$ cat config.mk
export PLATFORM = asap7
export DESIGN_NAME = spi_frame_sched
export DESIGN_NICKNAME = d
export VERILOG_FILES = /design/src/rtl/spi_pkg.sv /design/src/rtl/spi_tick_gen.sv /design/src/rtl/spi_frame_sched.sv
export SDC_FILE = /design/constraint.sdc
export NUM_CORES = 1
export LEC_CHECK = 0
export BUFFER_PORTS_ARGS = -buffer_cell BUFx2_ASAP7_75t_R
export CAP_MARGIN = 10
export CORE_ASPECT_RATIO = 1.75
export CORE_MARGIN = 2.5
export CORE_UTILIZATION = 60
export CORNER = BC
export DETAILED_ROUTE_END_ITERATION = 8
export PLACE_DENSITY = 0.87
export SLEW_MARGIN = 20
export SYNTH_ARGS = -nofsm -noshare
export SYNTH_HDL_FRONTEND = slang
export SYNTH_SLANG_ARGS = --single-unit
$ cat constraint.sdc
# times in ps, capacitances in fF
create_clock -name clk -period 460 [get_ports clk]
set_input_delay 92 -clock clk [delete_from_list [all_inputs] [get_ports clk]]
set_output_delay 92 -clock clk [all_outputs]
set_load 2 [all_outputs]
$ cat src/rtl/spi_pkg.sv
// Shared constants and state encoding for the SPI frame scheduler.
// Holds the read opcode, default frame size and last sequential address.
package spi_pkg;

  localparam logic [7:0]  CMD_READ      = 8'h03;
  localparam int          DATA_SIZE_DEF = 8192;
  localparam logic [18:0] LAST_ADDR_DEF = 19'h4AC00;
  localparam int          TMO_CYCLES    = 64;

  typedef enum logic [2:0] {
    IDLE,
    ISSUE,
    WAIT_START,
    WAIT_DONE,
    NEXT
  } state_t;

endpackage

$ cat src/rtl/spi_tick_gen.sv
// Free-running scheduling tick: one-cycle pulse every PERIOD clocks.
// Counter restarts from zero on reset.
module spi_tick_gen #(
  parameter int PERIOD = 67108864
) (
  input  logic clk,
  input  logic rst,
  output logic tick
);

  localparam int W = (PERIOD > 1) ? $clog2(PERIOD) : 1;
  localparam logic [W-1:0] LAST = W'(PERIOD - 1);

  logic [W-1:0] cnt;

  // wrap the period counter at PERIOD-1
  always_ff @(posedge clk or posedge rst) begin
    if (rst) cnt <= '0;
    else if (cnt == LAST) cnt <= '0;
    else cnt <= cnt + W'(1);
  end

  assign tick = (cnt == LAST);

endmodule

$ cat src/rtl/spi_frame_sched.sv
// Frame read scheduler: issues one SPI read per layer on each tick.
// Optional WAIT_START timeout: define SPI_FRAME_SCHED_TIMEOUT_EN.
module spi_frame_sched
  import spi_pkg::*;
#(
  parameter int          DATA_SIZE = DATA_SIZE_DEF,
  parameter int          PERIOD    = 67108864,
  parameter logic [18:0] LAST_ADDR = LAST_ADDR_DEF
) (
  input  logic        clk,
  input  logic        rst,
  input  logic        layered,
  input  logic [31:0] frames,
  input  logic        rd_busy,
  output logic        rd_trig,
  output logic [31:0] rd_cmd,
  output logic        rd_accumulate,
  output logic [1:0]  layer,
  output logic        frame_done,
  output logic        overrun
);

  localparam logic [18:0] FB = 19'(DATA_SIZE / 8);

  state_t      state, state_n;
  logic [1:0]  layer_n;
  logic [18:0] ptr, ptr_n;
  logic [18:0] addr, addr_n;
  logic        acc_n;
  logic        mode, mode_n;
  logic        tick;
  logic        tmo_hit;
  logic [7:0]  fbyte;

  spi_tick_gen #(
    .PERIOD(PERIOD)
  ) u_tick (
    .clk (clk),
    .rst (rst),
    .tick(tick)
  );

`ifdef SPI_FRAME_SCHED_TIMEOUT_EN
  logic [5:0] tmo_cnt;

  // count cycles spent waiting for the reader to raise busy
  always_ff @(posedge clk or posedge rst) begin
    if (rst) tmo_cnt <= '0;
    else if (state == WAIT_START && !rd_busy) tmo_cnt <= tmo_cnt + 6'd1;
    else tmo_cnt <= '0;
  end

  assign tmo_hit = (state == WAIT_START) && !rd_busy
                && (tmo_cnt == 6'(TMO_CYCLES - 1));
`else
  assign tmo_hit = 1'b0;
`endif

  // state and per-read context registers
  always_ff @(posedge clk or posedge rst) begin
    if (rst) begin
      state         <= IDLE;
      layer         <= 2'd0;
      ptr           <= '0;
      addr          <= '0;
      rd_accumulate <= 1'b0;
      mode          <= 1'b0;
    end else begin
      state         <= state_n;
      layer         <= layer_n;
      ptr           <= ptr_n;
      addr          <= addr_n;
      rd_accumulate <= acc_n;
      mode          <= mode_n;
    end
  end

  // frame index byte for the layer about to be issued
  always_comb begin
    fbyte = frames[7:0];
    case (layer_n)
      2'd0: fbyte = frames[7:0];
      2'd1: fbyte = frames[15:8];
      2'd2: fbyte = frames[23:16];
      2'd3: fbyte = frames[31:24];
      default: fbyte = frames[7:0];
    endcase
  end

  // next-state, read context and pulse outputs
  always_comb begin
    state_n    = state;
    layer_n    = layer;
    ptr_n      = ptr;
    addr_n     = addr;
    acc_n      = rd_accumulate;
    mode_n     = mode;
    rd_trig    = 1'b0;
    frame_done = 1'b0;
    overrun    = (tick && state != IDLE) || tmo_hit;

    case (state)
      IDLE: begin
        if (tick) begin
          mode_n  = layered;
          layer_n = 2'd0;
          state_n = ISSUE;
        end
      end
      ISSUE: begin
        rd_trig = 1'b1;
        state_n = WAIT_START;
      end
      WAIT_START: begin
        if (rd_busy) state_n = WAIT_DONE;
        else if (tmo_hit) state_n = IDLE;
      end
      WAIT_DONE: begin
        if (!rd_busy) state_n = NEXT;
      end
      NEXT: begin
        if (mode && layer < 2'd2) begin
          layer_n = layer + 2'd1;
          state_n = ISSUE;
        end else begin
          frame_done = 1'b1;
          state_n    = IDLE;
          if (!mode) ptr_n = (ptr >= LAST_ADDR) ? '0 : ptr + FB;
        end
      end
      default: state_n = IDLE;
    endcase

    if (state_n == ISSUE && state != ISSUE) begin
      addr_n = mode_n ? 19'(fbyte) * FB : ptr;
      acc_n  = (layer_n != 2'd0);
    end
  end

  assign rd_cmd = {CMD_READ, 5'b0, addr};

endmodule
==> metrics.md, run 1 <==
| Metric | Value |
|---|---|
| Critical path startpoint | u_tick.cnt[0]$_DFF_PP0_ |
| First-pass GRT wire length | 1507 um |
| Clock share of power | 0.204 |
| Top post-synthesis cells by area | DFFASRHQNx1 (44%), XOR2x2 (6.1%), BUFx2 (5.1%), OA21x2 (4.8%), AND3x1 (4.5%) |
| CTS Root Cell | BUFx4 |
| CTS tree | done |
| Iter 0 DRT Violations | 79 |
| Die area | 189.3 um2 |
| R2R Path End | addr[14]$_DFFE_PP0P_ |
| Vias per inst | approximately 6.5 |
| YS warnings | 1 |
| Critical path startpoint category | register |
| Residual DRC | 0 |
| CP Max Fanout | 8 |
| Synthesized area per cell | approximately 0.15 um2 |
| Crit path max-delay cell type | DFFASRHQNx1 |
| Die Ht | 16.42 um |
| Status | finished, final reports clean |
| Largest net degree at the start of global routing | 53 |
| Resized Gates After CTS | 0 |
| Clock buffer depth | 2 |
| IO Count | 74 |
| Final Wtd Congestion | 0.5428 |
| Topmost layer with routed signal wires | M5 |
| Hold EP | rd_accumulate$_DFFE_PP0P_ |
| Worst min-delay path class | reg -> reg |
| Number of distinct library cells after synthesis | 31 |
| Worst-case reg-to-reg path depth | 6 |
| Core box area | a little over 70 um2 |
| Pint | just under 300 uW |
| M4 WL | approximately 110 um |
| Final #Nets | 435 |
| Share of cells above drive strength 1 | 0.3625 |
| Grt ovf | 0 |
| I/O Buffers | 60 |
| Max transition margin | 0.6484 |
| Maximum vdd drop | ~3.0 mV |
| Worst Max-Slew Pin Slew | 112.5 ps |
| CP Class | reg -> out |
| Starting Density | 0.6238 |
| Final period demand of the worst path | around 390 ps |
| Logic pwr share | 0.450 |
| Clk_skew | 3.614 ps |
| Cell Rows | 41 |
| Antenna Nets Post-Route | 0 |
| Min-delay src | rd_accumulate$_DFFE_PP0P_ |
| Clk sinks | 52 |
| Pleak | approximately 0.024 uW |
| Arrival @ worst endpoint | 302 ps |
| Reg-to-Reg Start | u_tick.cnt[0]$_DFF_PP0_ |
| Leading area contributor after synthesis | DFFASRHQNx1 |
| CP peak stage delay | 57 ps |
| Reg2Reg Setup Slack | 153 ps |
| Sequential power share | 0.346 |
| Synthesized cell area | 44.75 um2 |
| Final hold vios | 0 |
| Final Setup Violations | 0 |
| Area share of the largest cell type after synthesis | 0.4405 |
| Total Wirelength | 965 um |
| Cells along the critical path | OR4x1 > OR4x2 > OR4x1 > NOR2x1 > AND3x1 > BUFx2 |
| WL M2 | approximately 300 um |
| Sw Pwr | between 150 and 200 uW |
| Most used cell along the critical path | OR4x1 |
| Seq/Total Area, Yosys | 0.4405 |
| PnR worst setup slack | ~66 ps |
| Count of state elements after synthesis | 52 |
| Crit end category | output pin |
| CTS Buf Count | 5 |
| Dpl ws | roughly 120 ps |
| Clock transition at path regs | 21 ps |
| M3 routed WL | around 480 um |
| Sum of negative setup slack | 0 ps |
| Die width | 11.53 um |
| Cells after synthesis | 304 |
| DR vias | 3124 |
| 1st-pass router iterations | 2 |
| P&R area growth vs syn | 17.24% |
| CP required | between 300 and 400 ps |
| Sw Ratio | 0.3782 |
| Final Max Slew Viols | 0 |
| DP HPWL | slightly below 800 um |
| Post-CTS Setup Bufs | 0 |
| Overall global routing resource usage | 0.06173 |
| # diodes | 0 |
| CTS Hold Bufs | 0 |
| Unrepaired setup endpoints after global routing | no |
| Vias in the first global route | 2927 |
| Power per cell area | 9114 nW/um2 |
| Worst hold slack | between 30 and 40 ps |
| Worst skew pair latency | roughly 44 ps |
| DR WL/cell | 2.002 um |
| Period utilization | 0.8559 |
| WHS Path Cells | 1 |
| H-tree depth | 2 |
| Total of max-cap violations | 0 |
| Fmax | 2540 MHz |
==> metal layers <==
| metal | vias to the layer above | global-route usage |
|---|---|---|
| M7 | - | 0 |
| M6 | 0 | 0 |
| M5 | 0 | 0.03268 |
| M4 | 40 | 0.02950 |
| M3 | 200 | 0.1262 |
| M2 | 1710 | 0.1145 |
| M1 | 1174 | - |
==> per-stage QoR <==
stage / util / power, uW / std cells / instance area (um2)
floorplan: - / 343.1 / 367 / 47.50
CTS: 0.7313 / 479.8 / 482 / 52.46
detailed placement: 0.7189 / 384.5 / 474 / 51.57
finish: 0.7313 / 478.1 / 482 / 52.46
global route: 0.7313 / 495.7 / 482 / 52.46
global placement: 0.7189 / 381.2 / 474 / 51.57
==> synthesized netlist by cell type, drive strengths merged <==
| cell | number |
|---|---|
| TIELO | 1 |
| NAND3 | 1 |
| BUF | 36 |
| OAI21 | 7 |
| OR4 | 17 |
| OR3 | 16 |
| AOI21 | 7 |
| AND3 | 23 |
| TIEHI | 1 |
| OR5 | 5 |
| AND4 | 5 |
| NAND2 | 10 |
| DFFASRHQN | 52 |
| OR2 | 7 |
| AO22 | 3 |
| AO21 | 3 |
| XOR2 | 17 |
| OA211 | 7 |
| INV | 25 |
| AO32 | 6 |
| XNOR2 | 4 |
| OA21 | 21 |
| NOR3 | 1 |
| AND2 | 10 |
| NOR2 | 8 |
| AND5 | 3 |
| OA31 | 8 |
==> power groups by stage <==
stage               Clock [uW]  Sequential [uW]  Combinational (uW)
floorplan                    0              161                 182
global placement             0              168                 213
detailed placement           0              169                 215
CTS                       98.7              165                 216
global route               103              167                 225
finish                    97.4              166                 215
==> state kept, by name (all words and copies together), names as in the netlist <==
| signal | flops |
|---|---|
| state | 3 |
| u_tick.cnt | 26 |
| mode | 1 |
| layer | 2 |
| rd_accumulate | 1 |
| ptr | 9 |
| addr | 10 |
==> cell type report <==
class,count,area (um2)
flip-flops and latches,52,19.71
tie cells,65,2.843
repair buffers,61,4.461
fillers,423,19.27
clock buffers,7,0.8165
multi-input cells,189,21.07
clock inverters,1,0.07290
inverters,25,1.094
well taps,82,2.391
==> critical path, delay by kind of cell, from the launching register on <==
kind	cells	cell delay [ps]
buffers and inverters	1	15
flip-flops	1	57
AND/OR/NAND/NOR	5	182
==> worst max path at each step <==
stage / slack (ps) / depth (start not counted) / endpoint
4_1_cts: 67 / 6 / overrun
5_1_grt: 59 / 6 / overrun
3_3_place_gp: 120 / 6 / overrun
3_5_place_dp: 118 / 6 / overrun
6_report: 66 / 6 / overrun
2_1_floorplan: 145 / 7 / overrun
==> logic make-up (layout without fill, tap and decap cells) <==
kind of cell | count (synthesis) | count (layout) | share of synthesized area
AOI/OAI and AO/OA | 62 | 62 | 0.1720
xor gates and xnor gates | 21 | 21 | 0.07527
buffers and inverters | 61 | 94 | 0.08667
DFF | 52 | 52 | 0.4405
other | 2 | 65 | 0.001955
and+or+nand+nor | 106 | 106 | 0.2235
==> cells in the final DEF (no fill, tap or decap), drive strengths merged, types with 6 or more instances in the layout <==
cell type	count
TIEHI	54
DFFASRHQN	52
OA21	21
TIELO	11
NOR2	8
AND2	10
OR2	7
BUF	68
OR4	17
AOI21	7
OAI21	7
OA31	8
XOR2	17
NAND2	10
OA211	7
AO32	6
AND3	23
OR3	16
INV	26
No activity file was read; power rests on OpenSTA's default activity.
==> run 2: changes to the inputs <==
CTS_BUF_LIST = BUFx8_ASAP7_75t_R BUFx16f_ASAP7_75t_R   (was default)
==> metrics.md, run 2 (synthesis results as in run 1) <==
| Metric | Value |
|---|---|
| Overall global routing resource usage | 0.06256 |
| Vias in the first global route | 2919 |
| Area of the multi-input gates | 21.07 um2 |
| CP required | 368 ps |
| Final Max Slew Viols | 0 |
| Resized Gates After CTS | 0 |
| Top reg by flops | u_tick.cnt |
| DR WL/cell | 2.025 um |
| First-pass GRT wire length | ~1500 um |
| Die area | 189.3 um2 |
| Antenna Nets Post-Route | 0 |
| Largest net degree at the start of global routing | 53 |
| Worst Max-Slew Pin Slew | roughly 110 ps |
| Core box area | 71.73 um2 |
| Fmax | 2590 MHz |
| 1st-pass router iterations | 2 |
| P&R area growth vs syn | 17.60% |
| CP Max Fanout | 8 |
| Most common cell after layout, fill and taps aside | BUFx2 |
| Die width | 11.53 um |
| Reg-to-Reg Start | u_tick.cnt[0]$_DFF_PP0_ |
| Pleak | 0.02458 uW |
| Worst skew pair latency | between 30 and 40 ps |
| Status | finished, final reports clean |
| CTS Hold Bufs | 0 |
| Post-Place Cells | 474 |
| Top Registers | u_tick.cnt (26), addr (10), ptr (9) |
| Clk_skew | 2.926 ps |
| Total of max-cap violations | 0 |
| Fill count | 415 |
| CTS Buf Count | 5 |
| Share of cells above drive strength 1 | 0.3600 |
| Non-filler cells, final | 482 |
| CP Class | reg -> out |
| Final Wtd Congestion | about 0.54 |
| Worst hold slack | 39.24 ps |
| I/O Buffers | 60 |
| Arrival @ worst endpoint | 294 ps |
| Design Area, Final | 52.62 um2 |
| Residual DRC | 0 |
| Clk sinks | 52 |
| CTS Root Cell | BUFx8 |
| Final Setup Violations | 0 |
| Critical path startpoint | u_tick.cnt[0]$_DFF_PP0_ |
| Final hold vios | 0 |
| Reg2Reg Setup Slack | 153 ps |
| Sequential cell area | 19.71 um2 |
| Critical path startpoint category | register |
| Largest register FFs | 26 |
| Clock buffer depth | 2 |
| Min-delay src | rd_accumulate$_DFFE_PP0P_ |
| Placed cell area | 51.57 um2 |
| Maximum vdd drop | 3.024 mV |
| Vias per inst | approximately 6.5 |
| Clock transition at path regs | 15 ps |
| Max transition margin | 0.6495 |
| Most frequent cells in the layout | BUFx2 (60), TIEHIx1 (54), DFFASRHQNx1 (52) |
| Total Power | 489.6 uW |
| Iter 0 DRT Violations | 64 |
| IO Count | 74 |
| Die Ht | ~16 um |
| Grt ovf | 0 |
| DP HPWL | 793.4 um |
| DR vias | 3142 |
| Starting Density | 0.6238 |
| H-tree depth | 2 |
| # diodes | 0 |
| Worst min-delay path class | reg -> reg |
| Power per cell area | between 9000 and 10000 nW/um2 |
| Sum of negative setup slack | 0 ps |
| Total Wirelength | 976 um |
| Crit end category | output pin |
| Period utilization | 0.8394 |
| Post-CTS Setup Bufs | 0 |
| Unrepaired setup endpoints after global routing | no |
| Final period demand of the worst path | 386.1 ps |
| Final #Nets | 435 |
| CTS tree | done |
| Cell Rows | 41 |
[run 2: cell count changes in the layout (fill, tap and decap cells not counted), sizes merged]
cell  delta
BUF      -2
INV      +2
[run 2: worst paths after layout]
kind                                             endpoint  cells past startpoint
worst max-delay path                              overrun                      6
min in group asynchronous        u_tick.cnt[15]$_DFF_PP0_                      3
worst min register to register  rd_accumulate$_DFFE_PP0P_                      1
worst min-delay path            rd_accumulate$_DFFE_PP0P_                      1
worst max register to register       addr[14]$_DFFE_PP0P_                      6
max in group asynchronous             ptr[15]$_DFFE_PP0P_                      3
[run 2: final cells by class]
type,count,share of cell area
Multi-Input combinational cell,189,0.4004
Sequential cell,52,0.3746
Timing Repair Buffer,61,0.08479
Tie cell,65,0.05403
Clock inverter,3,0.003325
Inverter,25,0.02078
Tap cell,82,0.04544
Clock buffer,5,0.01663
[run 2: power breakdown]
group	internal [uW]	leakage [uW]	switching [uW]
clock network	51.8	0.000859	55.5
logic	108	0.0182	108
registers	145	0.00549	21.3
[run 2: per-layer routing]
layer / vias up / wire length, um / GRT usage
M2: 1712 / 303 / 0.1160
M6: 0 / 0 / 0
M7: - / 0 / 0
M4: 39 / 116 / 0.03013
M3: 217 / 485 / 0.1278
M5: 0 / 70 / 0.03311
M1: 1174 / - / -
[run 2: worst max-delay path, cell delays in order (launching register included)]
cell and delay [ps]:
DFFASRHQNx1 55, OR4x1 48, OR4x2 45, OR4x1 48, NOR2x1 22, AND3x1 20, BUFx2 15
[run 2: metrics by stage]
step	setup slack [ps]	util
global placement	120.4	0.7189
global route	67.94	0.7335
detailed placement	118.0	0.7189
floorplan	145.3	-
CTS	74.92	0.7335
finish	73.88	0.7335
==> run 3: changes to the inputs <==
ABC_AREA = 1   (was default)
CORE_UTILIZATION = 56   (was 60)
PLACE_DENSITY = 0.82   (was 0.87)
clock period = 370 ps   (was 460 ps; I/O delays follow)
==> metrics.md, run 3 <==
| Metric | Value |
|---|---|
| Synthesized cell area | 48.13 um2 |
| Final Wtd Congestion | 0.5209 |
| DP HPWL | approximately 750 um |
| Count of state elements after synthesis | 52 |
| Largest net degree at the start of global routing | 53 |
| Top_reg_cell synth | DFFASRHQNx1 |
| Top reg by flops | u_tick.cnt |
| Number of distinct library cells after synthesis | 29 |
| Final #Nets | 496 |
| Cell Rows | 44 |
| Unrepaired setup endpoints after global routing | no |
| Clk sinks | 52 |
| Final Setup Violations | 0 |
| Async S/R FF share, synth | 1.000 |
| Synthesized area per cell | 0.1352 um2 |
| Resized Gates After CTS | 0 |
| Pleak | slightly below 0.03 uW |
| First-pass GRT wire length | 1432 um |
| Most frequent cell after synthesis | INVx1 |
| Vias per inst | between 5 and 6 |
| Post-CTS Setup Bufs | 0 |
| Clock buffer depth | 2 |
| Iter 0 DRT Violations | 64 |
| Cells along the critical path | NOR2x2 > NAND2x2 > NOR2x2 > NAND2x2 > NOR2x2 > OA21x2 > BUFx2 |
| Largest register FFs | 26 |
| IO Count | 74 |
| Sequential cell area | 19.71 um2 |
| CTS Hold Bufs | 0 |
| Die Ht | 17.26 um |
| Worst min-delay path class | reg -> reg |
| CTS tree | done |
| Crit end category | output pin |
| M3 routed WL | 484 um |
| WL M2 | 245 um |
| Crit path max-delay cell type | DFFASRHQNx1 |
| Overall global routing resource usage | 0.05254 |
| Period utilization | 0.7909 |
| Sum of negative setup slack | 0 ps |
| Fill count | 443 |
| Fmax | ~3400 MHz |
| Most frequent cells in the layout | INVx1 (65), BUFx2 (60), TIEHIx1 (54) |
| Die area | 207.3 um2 |
| Total Wirelength | just under 900 um |
| YS warnings | 1 |
| Maximum vdd drop | ~2.0 mV |
| Core box area | 82.76 um2 |
| Worst Max-Slew Pin Slew | 154.5 ps |
| # diodes | 0 |
| Most used cell along the critical path | NOR2x2 |
| Residual DRC | 0 |
| Cells after synthesis | 356 |
| Leading area contributor after synthesis | DFFASRHQNx1 |
| Top cells by count, synth | INVx1 (64), DFFASRHQNx1 (52), NAND2x1 (37), AND3x1 (28), OAI21x1 (27) |
| CP peak stage delay | around 52 ps |
| Seq/Total Area, Yosys | 0.4096 |
| Clock transition at path regs | 14 ps |
| CTS Buf Count | 5 |
| CP Max Fanout | 7 |
| CTS Root Cell | BUFx8 |
| M4 WL | 102 um |
| CP Class | reg -> out |
| Power per cell area | roughly 5100 nW/um2 |
| I/O Buffers | 60 |
| Final period demand of the worst path | just under 300 ps |
| 1st-pass router iterations | 4 |
| Area share of the largest cell type after synthesis | 0.4096 |
| Top Registers | u_tick.cnt (26), addr (10), ptr (9) |
| Vias in the first global route | around 3000 |
| Share of cells above drive strength 1 | 0.2451 |
| Clk_skew | 2.516 ps |
| P&R area growth vs syn | 17.66% |
| CP required | 296 ps |
| Critical path startpoint category | register |
| Most common cell after layout, fill and taps aside | INVx1 |
| Grt ovf | 0 |
| Status | finished, final reports clean |
| Worst skew pair latency | 38 ps |
| Final hold vios | 0 |
| Total of max-cap violations | 0 |
| Final core utilization | 0.6843 |
| Top post-synthesis cells by area | DFFASRHQNx1 (41%), NAND2x1 (6.7%), OAI21x1 (6.5%), INVx1 (5.8%), NAND3x1 (5.3%) |
| Arrival @ worst endpoint | approximately 220 ps |
| Max transition margin | 0.5170 |
| Final Max Slew Viols | 0 |
| DR vias | 2995 |
| Die width | about 12 um |
| Area of the multi-input gates | 22.85 um2 |
| H-tree depth | 2 |
| Starting Density | 0.5816 |
| DR WL/cell | 1.603 um |
| Antenna Nets Post-Route | 0 |
[run 3: cell types whose count changed after synthesis, sizes merged, moves of 16 or more]
cell   before  now
NAND2      10   40
INV        25   65
OAI21       7   27
OR3        16    0
NOR2        8   28
OR4        17    1
[run 3: path summary, 6_finish.rpt]
path                                          from                  endpoint  slack, ps  cells after the start
setup / recovery           u_tick.cnt[0]$_DFF_PP0_                   overrun         77                      7
hold / removal             u_tick.cnt[0]$_DFF_PP0_   u_tick.cnt[0]$_DFF_PP0_         40                      0
setup reg to reg           u_tick.cnt[0]$_DFF_PP0_      addr[11]$_DFFE_PP0P_         84                     10
hold reg to reg            u_tick.cnt[0]$_DFF_PP0_   u_tick.cnt[0]$_DFF_PP0_         40                      0
max in group asynchronous                      rst  u_tick.cnt[14]$_DFF_PP0_        271                      3
min in group asynchronous                      rst      addr[11]$_DFFE_PP0P_         66                      3
[run 3: cell type report]
type,instances,area share
clock buffer,5,0.01545
clock inverter,3,0.003090
inverter,65,0.05098
multi-input combinational,207,0.4035
sequential,52,0.3481
tap,88,0.04531
tie,65,0.05021
timing repair buffer,64,0.08342
[run 3: metrics by stage]
| stage | power [uW] | area [um2] | hold WS [ps] | cells | setup slack, ps |
|---|---|---|---|---|---|
| final | 291.6 | 56.63 | 39.52 | 549 | 77.38 |
| after global routing | 301.6 | 56.63 | 40.29 | 549 | 67.95 |
| after CTS | 293.7 | 56.63 | 39.60 | 549 | 75.80 |
| after detailed placement | 160.9 | 55.58 | 39.79 | 541 | 87.59 |
| after global placement | 160.7 | 55.58 | 39.14 | 541 | 93.33 |
| after floorplan | 153.5 | 50.88 | 37.72 | 419 | 113.3 |
[run 3: worst max-delay path: cells and delay by family (launching register included)]
family / cells / cell delay (ps)
buffers and inverters: 1 / 15
AO/OA/AOI/OAI: 1 / 17
flip-flops: 1 / 52
AND/OR/NAND/NOR: 5 / 93
[run 3: layer usage]
layer / part of all wire / global-route usage / up-vias
M7: 0 / 0 / -
M5: 0.053 / 0.02276 / 0
M3: 0.55 / 0.1200 / 128
M2: 0.28 / 0.07849 / 1586
M6: 0 / 0 / 0
M1: - / - / 1229
M4: 0.12 / 0.03370 / 52
[run 3: cell families (layout without fill, tap and decap cells)]
family,count (synthesis),after routing,synth area share
and+or+nand+nor,132,132,0.2869
buffers and inverters,95,137,0.1139
AOI/OAI and AO/OA,57,57,0.1278
DFF,52,52,0.4096
xor gates and xnor gates,18,18,0.05998
other,2,65,0.001818
[run 3: where the power goes]
group	internal [uW]	leakage [uW]	switching [uW]
Clock	64.4	0.000859	69.2
Sequential	131	0.00558	0
Combinational	8.96	0.0229	17.9
Total	204	0.0293	87.1
